**config.mk**
```make
export PLATFORM = asap7
export DESIGN_NAME = demux_1ton_stream_flat
export DESIGN_NICKNAME = d
export VERILOG_FILES = /design/src/rtl/demux_1ton_stream_pkg.sv /design/src/rtl/demux_1ton_stream_if.sv /design/src/rtl/demux_1ton_stream_slot.sv /design/src/rtl/demux_1ton_stream.sv /design/src/flat_wrapper.sv
export SDC_FILE = /design/constraint.sdc
export NUM_CORES = 1
export LEC_CHECK = 0
export ABC_CLOCK_PERIOD_IN_PS = 585
export BUFFER_PORTS_ARGS = -buffer_cell BUFx2_ASAP7_75t_R
export CAP_MARGIN = 5
export CORE_AREA = 2.5 2.5 24.3 20.2
export CORNER = TC
export DETAILED_ROUTE_END_ITERATION = 7
export DIE_AREA = 0 0 26.8 22.7
export HOLD_SLACK_MARGIN = 3.0
export PLACE_DENSITY_LB_ADDON = 0.15
export SETUP_SLACK_MARGIN = 10.0
export SYNTH_ARGS = -nofsm -noshare
export SYNTH_HDL_FRONTEND = slang
export SYNTH_SLANG_ARGS = --single-unit
```
**constraint.sdc**
```tcl
# times in ps, capacitances in fF
create_clock -name clk -period 585 [get_ports clk]
set_input_delay 117 -clock clk [delete_from_list [all_inputs] [get_ports clk]]
set_output_delay 117 -clock clk [all_outputs]
set_load 10 [all_outputs]
```
**src/rtl/demux_1ton_stream_pkg.sv**
```systemverilog
// Shared constants, slot state encoding and the select-width helper for the 1-to-N stream demux.
package demux_1ton_stream_pkg;

    localparam int DEF_WIDTH = 32'd64;
    localparam int DEF_N     = 32'd4;
    localparam int DEF_CNT_W = 32'd16;

    typedef enum logic {
        SLOT_EMPTY = 1'b0,
        SLOT_FULL  = 1'b1
    } slot_state_e;

    // Bits needed to address v channels; never below 1 so a 2-way demux still has a select bit.
    function automatic int clog2(input int v);
        int r;
        r = 32'd1;
        for (int i = 0; i < 32'd31; i++) begin
            if ((32'd1 << i) < v) begin
                r = i + 32'd1;
            end else begin
                r = r;
            end
        end
        return r;
    endfunction

endpackage

```
**src/rtl/demux_1ton_stream_if.sv**
```systemverilog
// Producer-side beat handshake plus the N consumer-side channels of the stream demux.
interface demux_1ton_stream_if
    import demux_1ton_stream_pkg::*;
#(
    parameter int WIDTH = DEF_WIDTH,
    parameter int N     = DEF_N
);
    localparam int SEL_W = clog2(N);

    logic [WIDTH-1:0]   i_data;
    logic [SEL_W-1:0]   i_sel;
    logic               i_bcast;
    logic               i_valid;
    logic               i_ready;
    logic [N*WIDTH-1:0] o_data;
    logic [N-1:0]       o_valid;
    logic [N-1:0]       o_ready;

    modport slave (
        input  i_data, i_sel, i_bcast, i_valid, o_ready,
        output i_ready, o_data, o_valid
    );

    modport master (
        output i_data, i_sel, i_bcast, i_valid, o_ready,
        input  i_ready, o_data, o_valid
    );

endinterface

```
**src/rtl/demux_1ton_stream_slot.sv**
```systemverilog
// One-entry output register for a single demux channel; accepts a new beat in the same cycle it drains.
module demux_slot
    import demux_1ton_stream_pkg::*;
#(
    parameter int WIDTH = DEF_WIDTH
) (
    input  logic             clk,
    input  logic             rst,
    input  logic             load,
    input  logic [WIDTH-1:0] d,
    output logic [WIDTH-1:0] q,
    output logic             valid,
    input  logic             ready,
    output logic             free
);
    slot_state_e      state_r;
    slot_state_e      next_state_s;
    logic [WIDTH-1:0] data_r;

    // Next-state: a load always leaves the slot full; a drain without load empties it.
    always_comb begin
        next_state_s = state_r;
        case (state_r)
            SLOT_EMPTY: begin
                if (load) begin
                    next_state_s = SLOT_FULL;
                end else begin
                    next_state_s = SLOT_EMPTY;
                end
            end
            SLOT_FULL: begin
                if (load) begin
                    next_state_s = SLOT_FULL;
                end else if (ready) begin
                    next_state_s = SLOT_EMPTY;
                end else begin
                    next_state_s = SLOT_FULL;
                end
            end
            default: next_state_s = SLOT_EMPTY;
        endcase
    end

    // State and data registers; data only moves on load so a drained beat keeps its last value.
    always_ff @(posedge clk) begin
        if (rst) begin
            state_r <= SLOT_EMPTY;
            data_r  <= '0;
        end else begin
            state_r <= next_state_s;
            if (load) begin
                data_r <= d;
            end
        end
    end

    assign q     = data_r;
    assign valid = (state_r == SLOT_FULL);
    assign free  = ~valid | ready;

endmodule

```
**src/rtl/demux_1ton_stream.sv**
```systemverilog
// Registered 1-to-N stream demux: select decode, input-ready reduction and bad-select accounting.
module demux_1ton_stream
    import demux_1ton_stream_pkg::*;
#(
    parameter int WIDTH = DEF_WIDTH,
    parameter int N     = DEF_N,
    parameter int CNT_W = DEF_CNT_W
) (
    input  logic              clk,
    input  logic              rst,
    demux_1ton_stream_if.slave bus,
    output logic              err_sel,
    output logic [CNT_W-1:0]  drop_cnt
);
    localparam int             SEL_W    = clog2(N);
    localparam int             SEL_SPAN = 32'd1 << SEL_W;
    localparam logic [SEL_W:0] N_L      = (SEL_W + 1)'(N);

    logic [N-1:0]        free_s;
    logic [SEL_SPAN-1:0] free_pad_s;
    logic [N-1:0]        load_s;
    logic [N-1:0]        valid_s;
    logic [WIDTH-1:0]    q_s [N];
    logic                sel_ok_s;
    logic                ready_s;
    logic                accept_s;
    logic                drop_s;
    logic                err_sel_r;
    logic [CNT_W-1:0]    drop_cnt_r;

    for (genvar k = 0; k < N; k++) begin : g_slot
        demux_slot #(.WIDTH(WIDTH)) u_slot (
            .clk   (clk),
            .rst   (rst),
            .load  (load_s[k]),
            .d     (bus.i_data),
            .q     (q_s[k]),
            .valid (valid_s[k]),
            .ready (bus.o_ready[k]),
            .free  (free_s[k])
        );
    end

    // Input ready: broadcast waits for every slot; an out-of-range select is always sunk.
    always_comb begin
        free_pad_s          = '0;
        free_pad_s[N-1:0]   = free_s;
        sel_ok_s            = ({1'b0, bus.i_sel} < N_L);
        if (bus.i_bcast) begin
            ready_s = &free_s;
        end else if (sel_ok_s) begin
            ready_s = free_pad_s[bus.i_sel];
        end else begin
            ready_s = 1'b1;
        end
    end

    assign accept_s = bus.i_valid & ready_s;
    assign drop_s   = accept_s & ~bus.i_bcast & ~sel_ok_s;

    // Slot load decode and output packing.
    always_comb begin
        load_s     = '0;
        bus.o_data = '0;
        for (int k = 0; k < N; k++) begin
            load_s[k] = accept_s & (bus.i_bcast | (sel_ok_s & (bus.i_sel == SEL_W'(k))));
            bus.o_data[k*WIDTH +: WIDTH] = q_s[k];
        end
    end

    // Sticky bad-select flag and saturating drop counter.
    always_ff @(posedge clk) begin
        if (rst) begin
            err_sel_r  <= 1'b0;
            drop_cnt_r <= '0;
        end else if (drop_s) begin
            err_sel_r <= 1'b1;
            if (drop_cnt_r != {CNT_W{1'b1}}) begin
                drop_cnt_r <= drop_cnt_r + CNT_W'(1);
            end
        end
    end

    assign bus.i_ready = ready_s;
    assign bus.o_valid = valid_s;
    assign err_sel     = err_sel_r;
    assign drop_cnt    = drop_cnt_r;

endmodule

```
**src/flat_wrapper.sv**
```systemverilog
// flat-port wrapper written by rule: the top's interface ports become plain ports
module demux_1ton_stream_flat import demux_1ton_stream_pkg::*;
#(
    parameter int WIDTH = DEF_WIDTH,
    parameter int N     = DEF_N,
    parameter int CNT_W = DEF_CNT_W
)
  (clk, rst, err_sel, drop_cnt, bus_i_data, bus_i_sel, bus_i_bcast, bus_i_valid, bus_o_ready, bus_i_ready, bus_o_data, bus_o_valid);
  demux_1ton_stream_if #(.WIDTH(WIDTH), .N(N)) bus_i ();
  input  logic clk;
  input  logic rst;
  output logic err_sel;
  output logic [CNT_W-1:0] drop_cnt;
  input wire logic [$bits(bus_i.i_data)-1:0] bus_i_data;
  input wire logic [$bits(bus_i.i_sel)-1:0] bus_i_sel;
  input wire logic [$bits(bus_i.i_bcast)-1:0] bus_i_bcast;
  input wire logic [$bits(bus_i.i_valid)-1:0] bus_i_valid;
  input wire logic [$bits(bus_i.o_ready)-1:0] bus_o_ready;
  output wire logic [$bits(bus_i.i_ready)-1:0] bus_i_ready;
  output wire logic [$bits(bus_i.o_data)-1:0] bus_o_data;
  output wire logic [$bits(bus_i.o_valid)-1:0] bus_o_valid;
  assign bus_i.i_data = bus_i_data;
  assign bus_i.i_sel = bus_i_sel;
  assign bus_i.i_bcast = bus_i_bcast;
  assign bus_i.i_valid = bus_i_valid;
  assign bus_i.o_ready = bus_o_ready;
  assign bus_i_ready = bus_i.i_ready;
  assign bus_o_data = bus_i.o_data;
  assign bus_o_valid = bus_i.o_valid;
  demux_1ton_stream #(.WIDTH(WIDTH), .N(N), .CNT_W(CNT_W)) u_core (.clk(clk), .rst(rst), .bus(bus_i), .err_sel(err_sel), .drop_cnt(drop_cnt));
endmodule
```
**After elaboration in Yosys (flattened, before gate mapping)**

Index checks and enable logic that the tools add are counted.

- Reductions and logical operators: 2
- Bitwise logic cells: 17
- Equality and inequality tests: 3
- Multiplexer cells: 19
- $lt $le $gt $ge: 1

Operator list:

| kind | count |
|---|---|
| $mux W1 | 14 |
| $or A1 B1 Y1 | 8 |
| $pmux W1 S2 | 4 |
| $and A1 B1 Y1 | 5 |
| $eq A2 B2 Y1 const B | 2 |
| $not A1 Y1 | 4 |
| $reduce_and A4 Y1 | 1 |
| $lt A2 B3 Y1 const B | 1 |
| $bmux W1 S2 | 1 |
| $eq A2 B1 Y1 const B | 1 |
| $logic_not A2 Y1 | 1 |

- Register bits after elaboration: 260
- Word-level logic and storage cells: 50

**Longest topological paths before layout**

Gate-level depths: netlist of the first run.

- Word-level depth: 9
- Depth in mapped cells: 6
- Depth with buffers taken out: 4

**Cells and area by module**

From an unflattened synthesis of the first run, not the netlist that was laid out.

- Cells, all modules: 1,426
- Area total of the unflattened synthesis: 178.197 sq um

By module, submodules not included:

| module | cells an instance | seq. area each (sq um) | instances | area each (sq um) |
|---|---|---|---|---|
| demux_slot | 347 | 18.954 | 4 | 43.725 |
| demux_1ton_stream | 38 | 0.000 | 1 | 3.295 |

**Least setup slack after synthesis of the first run**

OpenSTA, ideal clock, no wires.

- Path type: input to output
- Start point: input port bus_o_ready[1]
- End point: output port bus_i_ready
- Setup slack: 159.8 ps
- Arrival time: 308.2 ps
- Stages: 6
- Cell sequence: OR2x2 > AND3x1 > BUFx3 > BUFx2 > OR3x1 > AO22x1

- Word-level cells in the longest chain between the ends: 4
- Elaborated cells on any way between the ends: 5
- Those cells by class: mux (3); bitwise (1); reduce/logical (1)

RTL lines:

| element | line | RTL |
|---|---|---|
| start, declared | flat_wrapper.sv:18 | `input wire logic [$bits(bus_i.o_ready)-1:0] bus_o_ready;` |
| $or A1 B1 Y1 (*) | demux_1ton_stream_slot.sv:59 | `assign free = ~valid \| ready;` |
| $bmux W1 S2 | demux_1ton_stream.sv:52 | `ready_s = free_pad_s[bus.i_sel];` |
| $mux W1 (not written as such) | demux_1ton_stream.sv:52 |  |
| $mux W1 (*) | demux_1ton_stream.sv:49 | `if (bus.i_bcast) begin` |
| end, declared | flat_wrapper.sv:19 | `output wire logic [$bits(bus_i.i_ready)-1:0] bus_i_ready;` |

Mark *: on every way between the ends. The rest lies on a longest branch, timed or not. The select of a mux whose other input is x is not followed.

**Worst setup path after layout of the first run**

- Start point: register u_core.g_slot[3].u_slot.state_r
- End point: output port bus_i_ready

- Word-level cells in the longest chain between the ends: 5
- Elaborated cells on any way between the ends: 6
- Those cells by class: mux (3); bitwise (2); reduce/logical (1)

RTL lines:

| element | line | RTL |
|---|---|---|
| start, declared | demux_1ton_stream_slot.sv:16 | `slot_state_e state_r;` |
| start signal, assigned | demux_1ton_stream_slot.sv:50 | `state_r <= next_state_s;` |
| $not A1 Y1 (*) | n/a |  |
| $or A1 B1 Y1 (*) | demux_1ton_stream_slot.sv:59 |  |
| $bmux W1 S2 | demux_1ton_stream.sv:52 |  |
| $mux W1 (not written as such) | demux_1ton_stream.sv:52 |  |
| $mux W1 (*) | demux_1ton_stream.sv:49 |  |

Marks and branches as above.

==> results of run 1 <==
registers in the layout (all words and copies together), names as in the netlist:
| register | count |
|---|---|
| u_core.g_slot.u_slot.valid | 4 |
| u_core.g_slot.u_slot.q | 256 |
critical path, stage by stage, from the launching register on:
cell                  delay, ps
DFFHQNx1_ASAP7_75t_R         66
OA21x2_ASAP7_75t_R           30
AO32x2_ASAP7_75t_R           65
AO22x1_ASAP7_75t_R           44
BUFx2_ASAP7_75t_R            37
kinds of logic after synthesis:
group / after synthesis
AOI/OAI and AO/OA: 460
other: 1
and+or+nand+nor: 80
buffers and inverters: 405
DFF: 260
synth_stat cells:
cell type,n,area [um2]
OA222x2_ASAP7_75t_R,1,0.1750
AO22x1_ASAP7_75t_R,1,0.1312
OA22x2_ASAP7_75t_R,1,0.1458
OA211x2_ASAP7_75t_R,129,15.05
NAND3x1_ASAP7_75t_R,2,0.3208
BUFx2_ASAP7_75t_R,87,6.342
AO32x1_ASAP7_75t_R,1,0.1166
AOI211x1_ASAP7_75t_R,64,11.20
INVx1_ASAP7_75t_R,264,11.55
BUFx4f_ASAP7_75t_R,11,1.283
TIELOx1_ASAP7_75t_R,1,0.04374
NOR2x1_ASAP7_75t_R,2,0.1750
AND3x1_ASAP7_75t_R,1,0.08748
DFFHQNx1_ASAP7_75t_R,260,75.82
BUFx3_ASAP7_75t_R,29,2.537
OR2x2_ASAP7_75t_R,4,0.3499
OR3x1_ASAP7_75t_R,65,5.686
OA21x2_ASAP7_75t_R,2,0.2041
AND3x4_ASAP7_75t_R,1,0.2041
AND4x1_ASAP7_75t_R,1,0.1021
OA221x2_ASAP7_75t_R,64,14.93
NAND2x1_ASAP7_75t_R,1,0.08748
AOI21x1_ASAP7_75t_R,69,8.048
AND2x2_ASAP7_75t_R,3,0.2624
BUFx6f_ASAP7_75t_R,8,1.166
AO21x1_ASAP7_75t_R,128,11.20
BUFx12f_ASAP7_75t_R,6,1.575
worst max-delay path by stage:
| stage | slack [ps] | from | endpoint |
|---|---|---|---|
| 2_1_floorplan | 160 | bus_o_ready[1] | bus_i_ready |
| 3_3_place_gp | 134 | bus_i_valid | u_core.g_slot[3].u_slot.q[38]$_SDFFE_PP0P_ |
| 3_5_place_dp | 134 | bus_i_valid | u_core.g_slot[3].u_slot.q[20]$_SDFFE_PP0P_ |
| 4_1_cts | 131 | u_core.g_slot[3].u_slot.valid$_SDFF_PP0_ | bus_i_ready |
| 5_1_grt | 121 | u_core.g_slot[3].u_slot.valid$_SDFF_PP0_ | bus_i_ready |
| 6_report | 134 | u_core.g_slot[3].u_slot.valid$_SDFF_PP0_ | bus_i_ready |
final cells by class:
type                    instances  area, um2  area share [%]
multi-input cells             540      68.48           35.53
clock inverters                 2     0.1895         0.09834
tie cells                      17     0.7436          0.3858
repair buffers                357      27.08           14.05
clock buffers                  22      5.103           2.648
flip-flops and latches        260      75.82           39.34
well taps                     128      3.732           1.937
inverters                     264      11.59           6.014
metal layers:
metal	track usage, %	vias up	share of wire, %
M7	0	-	0
M6	0.1185	0	0.12
M5	3.423	2	7.0
M4	5.487	233	13
M3	16.85	825	42
M2	20.54	6724	37
M1	-	4557	-
where the power goes:
part | switching (mW) | internal [mW] | total (mW) | leakage (nW)
registers | 0.0180 | 0.595 | 0.613 | 58.5
clock network | 0.183 | 0.181 | 0.364 | 7.94
logic | 0.326 | 0.139 | 0.465 | 101
per-stage QoR:
| stage | cell area, um2 | worst slack, ps |
|---|---|---|
| after floorplan | 169.5 | 159.8 |
| after global placement | 187.0 | 134.4 |
| after detailed placement | 187.0 | 133.9 |
| after CTS | 192.3 | 131.1 |
| after global routing | 192.7 | 121.1 |
| final | 192.7 | 134.1 |
==> flow_metrics.tcl, run 1 <==
set metrics [dict create \
    critical_path_required_time_ps 468 \
    timing.final.crit_share_pct 77.08 \
    synth.ff_latch_count 260 \
    initial_core_util_pct 44.88 \
    finalCoreUtilization_pct 51.25 \
    m4WireLength_um 665 \
    clk_transition_reported_paths_ps 19 \
    detail_route.wl_per_cell_um 3.138 \
    wl_on_m2_um 1868 \
    antenna_cells 0 \
    worst_hold_path_type "reg2reg" \
    final.fill_count 1978 \
    final_count_of_negative_setup_slack_endpoints 0 \
    fin_hold_ws_ps 57.87 \
    route.m3.wl_um 2098 \
    timing.critical_path.from_type "flop" \
    portBuffers 334 \
    avgViaCountPerCell 7.762 \
    synth_cell_types 27 \
    cts.path.max_buffers 3 \
    maximum_clock_skew_at_final_layout_ps 10.40 \
    drive_above_1_share_pct 40.22 \
    power-per-cell-area_mw_per_mm2 7479 \
    synth_instances 1206 \
    status "completed" \
    finalHoldViolCount 0 \
    netlist_area_um2 168.8 \
    timing_worst_setup_path_type "reg2out" \
    grt_pass1_vias 10860 \
    detailedRoute.firstPassIterationCount 4 \
    finalNetCount 1529 \
    worstPathMaxFanout 21 \
    synth-seq-area-share_pct 44.92 \
    timing.final.max_slew_violations 0 \
    mostFrequentLayoutCell "BUFx2_ASAP7_75t_R" \
    detail_route.drc_violations 0 \
    cts_hold_repair.buffers 0 \
    cts_made_buffers 15 \
    max_slew.worst_pin.slew_ps 293.5 \
    largest_net_degree_at_the_start_of_global_routing 144 \
    dieHeight_um 22.70 \
    regToRegSetupSlack_ps 164 \
    critical_path_arrival_ps 334 \
    tns_ps 0 \
    hold_path_startpoint "u_core.g_slot[3].u_slot.q[44]$_SDFFE_PP0P_" \
    destination_of_the_worst_register_to_register_timing_path "u_core.g_slot[1].u_slot.q[33]$_SDFFE_PP0P_" \
    hold-path-cell-count 1 \
    routed_wl_um 4989 \
    post_cts_resize_count 0 \
    grt_overflow_total 0 \
    end_kind "output pin" \
    h-tree-depth 1 \
    finalWorstPathRequiredPeriod_ps 450.9 \
    synth_comb_area_leader "compound AO/OA/AOI/OAI gates" \
    min_to "u_core.g_slot[3].u_slot.q[44]$_SDFFE_PP0P_" \
    stdcell_count 1590 \
    yosys.area_share.simple_pct 4.311 \
    track_usage_pct 9.420 \
    floorplan.die_area_um2 608.4 \
    grt_first_pass_wirelength_um 7164 \
    cts.sinks 260 \
    postRouteAntennaNets 0 \
    leakage_nw 167.2 \
    area_fraction_in_compound_gates_after_synthesis_pct 36.26 \
    gp_routability_congestion 0.5338 \
    r2r-start "u_core.g_slot[3].u_slot.valid$_SDFF_PP0_" \
    cts_tree "done" \
    area_delta_synth_final_pct 14.19 \
    rsz0062_at_grt "false" \
    maxCapViolations 0 \
    dr_total_vias 12340 \
    totalPowerFinal_mw 1.441 \
    layout_common_cells "BUFx2_ASAP7_75t_R (337), INVx1_ASAP7_75t_R (263), DFFHQNx1_ASAP7_75t_R (260)" \
    std_cell_rows 64 \
    syn_avg_cell_area_um2 0.1399 \
    post-dp-hpwl_um 3434 \
    core-area_um2 376.0 \
    synth_fa_ha_area_share_pct 0 \
    cts-root-buf "BUFx8_ASAP7_75t_R" \
    fp.dieW_um 26.80 \
    reg2regPathDepth 5 \
    vdd_drop_max_uv 3378 \
    drt_iter0_drc 232 \
    ios 352 \
    cts_post_setup_buffers_inserted 0 \
    synth.yosys.warnings 1 \
    slew_headroom_pct 8.271 \
    worstSkewPairLatency_ps 86 \
    synth_xor_xnor_area_share_pct 0 \
    maxClockFrequency_mhz 2218 \
    placed_cells 1565 \
]
Power figures use the tool's default switching activity.
==> inputs of run 2 (changes only) <==
- ABC_CLOCK_PERIOD_IN_PS: 585 -> 400
- clock period: 585 -> 400 ps (I/O delays scaled with it)
==> run 2 against run 1 <==
Effect of this change:
- the flow now finishes with violations (max-slew violations)
- setup slack worse by 110 ps
- sequential cell count did not move
- clock power up 47%
- non-clock buffer count rose by 7
- die area stayed put
- highest routed layer is now M5
==> flow_metrics.tcl, run 2 (same netlist as run 1, synthesis figures left out) <==
set metrics [dict create \
    timing.final.crit_share_pct 94.39 \
    vdd_drop_max_uv 5402 \
    finalWorstPathRequiredPeriod_ps 377.6 \
    area_delta_synth_final_pct 14.66 \
    fin_hold_ws_ps 22.76 \
    cts_post_setup_buffers_inserted 0 \
    finalNetCount 1536 \
    dieHeight_um 22.70 \
    grt_overflow_total 0 \
    rsz0062_at_grt "false" \
    m4WireLength_um 648 \
    grt_pass1_vias 11030 \
    critical_path_required_time_ps 320 \
    cts_tree "done" \
    final_count_of_negative_setup_slack_endpoints 0 \
    fp.dieW_um 26.80 \
    hold-path-cell-count 3 \
    dr_total_vias 12500 \
    setup_ws_ps 22.43 \
    core-area_um2 376.0 \
    initial_core_util_pct 44.88 \
    gp_routability_congestion 0.5348 \
    critical_path_arrival_ps 298 \
    post-dp-hpwl_um 3521 \
    largest_net_degree_at_the_start_of_global_routing 70 \
    cts.sinks 260 \
    worstPathMaxFanout 4 \
    slew_headroom_pct -1.595 \
    placed_cells 1573 \
    routed_wl_um 5017 \
    wl_on_m2_um 1908 \
    track_usage_pct 9.406 \
    totalPowerFinal_mw 2.116 \
    drt_iter0_drc 196 \
    worstSkewPairLatency_ps 83 \
    mostFrequentLayoutCell "BUFx2_ASAP7_75t_R" \
    place_ws_ps 43.92 \
    detailedRoute.firstPassIterationCount 4 \
    worst_hold_path_type "in2reg" \
    status "finished, violations left" \
    layout_common_cells "BUFx2_ASAP7_75t_R (337), INVx1_ASAP7_75t_R (263), DFFHQNx1_ASAP7_75t_R (260)" \
    h-tree-depth 1 \
    failed_checks "max-slew violations" \
    grt_first_pass_wirelength_um 7181 \
    drive_above_1_share_pct 40.50 \
    detail_route.drc_violations 0 \
    max_slew.worst_pin.slew_ps 325.1 \
    timing.final.max_slew_violations 10 \
    route.m3.wl_um 2129 \
    cts-root-buf "BUFx8_ASAP7_75t_R" \
    std_cell_rows 64 \
    regToRegSetupSlack_ps 45 \
    portBuffers 334 \
    postRouteAntennaNets 0 \
    maximum_clock_skew_at_final_layout_ps 7.452 \
    tns_ps 0 \
    antenna_cells 0 \
    power-per-cell-area_mw_per_mm2 10940 \
    detail_route.wl_per_cell_um 3.142 \
    cts.path.max_buffers 3 \
    finalHoldViolCount 0 \
    largest_register_ff_count 256 \
    maxCapViolations 0 \
    leakage_nw 168.5 \
    timing_worst_setup_path_type "reg2out" \
    timing.critical_path.from_type "flop" \
    maxClockFrequency_mhz 2649 \
    stdcell_count 1597 \
    end_kind "output pin" \
    clk_transition_reported_paths_ps 18 \
    ios 352 \
    floorplan.die_area_um2 608.4 \
    cts_made_buffers 15 \
    reg2regPathDepth 5 \
    avgViaCountPerCell 7.826 \
]
## run 2: through the flow
| step | utilization, % | cell area, um2 |
|---|---|---|
| after floorplan | - | 169.5 |
| after global placement | 50.02 | 188.1 |
| after detailed placement | 50.02 | 188.1 |
| after CTS | 51.44 | 193.4 |
| after global routing | 51.46 | 193.5 |
| final | 51.46 | 193.5 |
## run 2: area by class of cell
cell class | count | area, um2
Clock buffer | 22 | 5.147
Tap cell | 128 | 3.732
Inverter | 264 | 11.59
Fill cell | 2019 | 182.5
Timing Repair Buffer | 364 | 27.82
Tie cell | 17 | 0.7436
Sequential cell | 260 | 75.82
Clock inverter | 2 | 0.1895
Multi-Input combinational cell | 540 | 68.48
## run 2: path summary, 6_finish.rpt
path / end / from
setup / recovery: bus_i_ready / u_core.g_slot[1].u_slot.valid$_SDFF_PP0_
hold / removal: u_core.g_slot[3].u_slot.q[62]$_SDFFE_PP0P_ / bus_i_data[62]
setup reg to reg: u_core.g_slot[3].u_slot.q[21]$_SDFFE_PP0P_ / u_core.g_slot[3].u_slot.valid$_SDFF_PP0_
hold reg to reg: u_core.g_slot[3].u_slot.q[48]$_SDFFE_PP0P_ / u_core.g_slot[3].u_slot.q[48]$_SDFFE_PP0P_
## run 2: layer usage
metal	share of wire [%]	vias to the layer above	global-route usage, %
M1	-	4571	-
M2	38	6855	20.65
M3	42	837	17.04
M4	13	235	5.263
M5	6.6	0	3.266
M6	0	0	0
M7	0	-	0
## run 2: worst max-delay path, stage by stage, from the launching register on
cell and delay (ps):
DFFHQNx1_ASAP7_75t_R 61, OR2x2_ASAP7_75t_R 32, AND3x1_ASAP7_75t_R 27, OR3x1_ASAP7_75t_R 32, AO22x1_ASAP7_75t_R 33, BUFx6f_ASAP7_75t_R 27
## run 2: power by group
part           internal, mW  switching, mW
registers             0.870         0.0263
clock network         0.268          0.266
logic                 0.206          0.479
## run 2: repair_timing
item / 4_1_cts / 5_1_grt
setup endpoints to repair: 0 / 1
gates resized for setup: 0 / 3
hold buffers: 0 / 0
==> inputs of run 3 (changes only) <==
- CORE_AREA: 2.5 2.5 24.3 20.2 -> 2.5 2.5 24.9 20.6
- DIE_AREA: 0 0 26.8 22.7 -> 0 0 27.4 23.1
- SYNTH_HIERARCHICAL: default -> 1
- SYNTH_MINIMUM_KEEP_SIZE: default -> 0
==> run 3 against run 2 <==
Effect of this change:
- the flow now finishes without violations
- critical path type unchanged
- highest routed layer unchanged
- register-to-register slack better by 44 ps
- combinational power shrank 28%
- worst hold slack improved by 1.8 ps
- core utilization increased by 0.17 points
- largest power group unchanged
- via count down 9.7%
- cell count increased by 17%
==> flow_metrics.tcl, run 3 <==
set metrics [dict create \
    power_switching_share_pct 31.88 \
    portBuffers 334 \
    detail_route.drc_violations 0 \
    detailedRoute.firstPassIterationCount 3 \
    clk_transition_reported_paths_ps 19 \
    ys_async_sr_fraction_pct 0 \
    syn_avg_cell_area_um2 0.1250 \
    std_cell_rows 66 \
    finalWorstPathRequiredPeriod_ps 376.0 \
    cts.sinks 260 \
    grt_pass1_vias 10740 \
    seqPwrFrac_pct 44.3 \
    timing.final.crit_share_pct 93.99 \
    cts.path.max_buffers 3 \
    rsz0062_at_grt "false" \
    finalCoreUtilization_pct 51.63 \
    synth_cell_types 22 \
    power-per-cell-area_mw_per_mm2 9524 \
    antenna_cells 0 \
    tns_ps 0 \
    fp.dieW_um 27.40 \
    largest_register_ff_count 256 \
    critical_path_arrival_ps 296 \
    post_cts_resize_count 0 \
    drive_above_1_share_pct 53.39 \
    leakage_nw 216.4 \
    highest_layer "M5" \
    totalPowerFinal_mw 1.959 \
    post-dp-hpwl_um 3435 \
    area_delta_synth_final_pct 15.43 \
    m4WireLength_um 514 \
    netlist_area_um2 178.2 \
    maxCapViolations 0 \
    pwr-share-clk_pct 30.7 \
    vdd_drop_max_uv 3568 \
    postSynth.topFlopCell "DFFHQNx1_ASAP7_75t_R" \
    synth-seq-area-share_pct 42.55 \
    synth_instances 1426 \
    floorplan.die_area_um2 632.9 \
    max_slew.worst_pin.slew_ps 112.9 \
    worst_hold_path_type "in2reg" \
    synth.yosys.warnings 37 \
    end_kind "output pin" \
    cts-root-buf "BUFx8_ASAP7_75t_R" \
    ios 352 \
    placed_cell_area_um2 199.4 \
    timing.critical_path.from_type "flop" \
    timing.final.max_slew_violations 0 \
    final_count_of_negative_setup_slack_endpoints 0 \
    status "completed" \
    core-area_um2 398.4 \
    initial_core_util_pct 44.73 \
    gp_routability_congestion 0.5407 \
    synth_top_cells_by_area "DFFHQNx1_ASAP7_75t_R (43%), OA21x2_ASAP7_75t_R (15%), NOR2x1_ASAP7_75t_R (13%)" \
    routed_wl_um 4382 \
    wl_on_m2_um 1658 \
    finalHoldViolCount 0 \
    maxClockFrequency_mhz 2660 \
    dieHeight_um 23.10 \
    mostFrequentLayoutCell "BUFx2_ASAP7_75t_R" \
    synthDominantCellAreaShare_pct 42.55 \
    synth.ff_latch_count 260 \
    postRouteAntennaNets 0 \
    cts_post_setup_buffers_inserted 0 \
    avgViaCountPerCell 6.035 \
    maximum_clock_skew_at_final_layout_ps 8.113 \
    largest_net_degree_at_the_start_of_global_routing 65 \
    cts_tree "done" \
    layout.cell_area.non_filler_um2 205.7 \
    drt_iter0_drc 188 \
    layout_common_cells "BUFx2_ASAP7_75t_R (334), INVx1_ASAP7_75t_R (268), DFFHQNx1_ASAP7_75t_R (260)" \
    h-tree-depth 1 \
    cts_made_buffers 15 \
    worstPathMaxFanout 4 \
    detail_route.wl_per_cell_um 2.343 \
    internal-power_mw 1.334 \
    grt_first_pass_wirelength_um 6465 \
    combPwrFrac_pct 25.0 \
    grt_overflow_total 0 \
    worstSkewPairLatency_ps 83 \
    total_switching_power_uw 624.6 \
    timing_worst_setup_path_type "reg2out" \
    synth_common_cells "INVx1_ASAP7_75t_R (268), DFFHQNx1_ASAP7_75t_R (260), OA21x2_ASAP7_75t_R (259), NOR2x1_ASAP7_75t_R (256), AND2x2_ASAP7_75t_R (185)" \
    critical_path_required_time_ps 320 \
    dr_total_vias 11290 \
    cts_hold_repair.buffers 0 \
    track_usage_pct 8.083 \
    route.m3.wl_um 1872 \
    finalNetCount 1806 \
    synth_most_common_cell "INVx1_ASAP7_75t_R" \
    post-synth-top-area-cell "DFFHQNx1_ASAP7_75t_R" \
    slew_headroom_pct 64.73 \
]
==> run 3: cell count changes in the layout (fill, tap and decap cells not counted), moves of 5 or more <==
cell | previous run | this run
AND2x2_ASAP7_75t_R | 3 | 185
AND2x4_ASAP7_75t_R | 0 | 73
AO21x1_ASAP7_75t_R | 128 | 2
AOI211x1_ASAP7_75t_R | 64 | 0
AOI21x1_ASAP7_75t_R | 69 | 4
INVx1_ASAP7_75t_R | 263 | 268
INVx2_ASAP7_75t_R | 0 | 5
NOR2x1_ASAP7_75t_R | 2 | 256
OA211x2_ASAP7_75t_R | 129 | 0
OA21x2_ASAP7_75t_R | 2 | 259
OA221x2_ASAP7_75t_R | 64 | 0
OR3x1_ASAP7_75t_R | 65 | 0
==> run 3: worst paths after layout <==
check	startpoint	end	slack [ps]	cells past startpoint
worst max-delay path	u_core/g_slot[1].u_slot/valid$_SDFF_PP0_	bus_i_ready	24	6
worst min-delay path	rst	u_core/g_slot[3].u_slot/valid$_SDFF_PP0_	25	2
worst max register to register	u_core/g_slot[1].u_slot/valid$_SDFF_PP0_	u_core/g_slot[3].u_slot/q[15]$_SDFFE_PP0P_	88	6
worst min register to register	u_core/g_slot[1].u_slot/q[38]$_SDFFE_PP0P_	u_core/g_slot[1].u_slot/q[38]$_SDFFE_PP0P_	72	2
==> run 3: stage by stage <==
step,hold slack [ps],instances,worst slack (ps)
3_5_place_dp,72.10,1847,50.40
2_1_floorplan,70.53,1442,92.41
4_1_cts,21.19,1870,19.86
3_3_place_gp,71.99,1847,52.63
6_report,24.60,1870,24.03
5_1_grt,20.83,1870,12.04
==> run 3: logic make-up (layout without fill, tap and decap cells) <==
family / count (synthesis) / after routing / synth area share (%)
simple gates: 525 / 525 / 28.36
flops: 260 / 260 / 42.55
compound gates: 266 / 266 / 15.25
other cells: 1 / 17 / 0.02455
buf+inv: 374 / 670 / 13.82
==> run 3: power groups by stage <==
stage | sequential [mW] | combinational (mW) | clock, mW
floorplan | 0.891 | 0.419 | 0
global route | 0.869 | 0.511 | 0.629
CTS | 0.870 | 0.497 | 0.607
finish | 0.868 | 0.490 | 0.601
global placement | 0.895 | 0.494 | 0
detailed placement | 0.895 | 0.496 | 0
==> run 3: layer usage <==
metal	vias up	GRT usage, %
M6	0	0
M3	546	15.08
M1	4780	-
M2	5719	16.41
M7	-	0
M5	0	3.242
M4	240	5.024
==> run 3: critical path, cell delays in order (launching register included) <==
cell                  delay (ps)
DFFHQNx1_ASAP7_75t_R          55
OR2x2_ASAP7_75t_R             29
AND5x2_ASAP7_75t_R            47
INVx2_ASAP7_75t_R             11
NAND2x2_ASAP7_75t_R           13
AO21x2_ASAP7_75t_R            17
BUFx2_ASAP7_75t_R             37
==> run 3: area by class of cell <==
class	count	area, um2
well taps	132	3.849
clock buffers	22	6.240
inverters	273	12.01
multi-input cells	791	77.71
flip-flops and latches	260	75.82
tie cells	17	0.7436
fillers	2169	192.7
repair buffers	374	29.25
clock inverters	1	0.07290
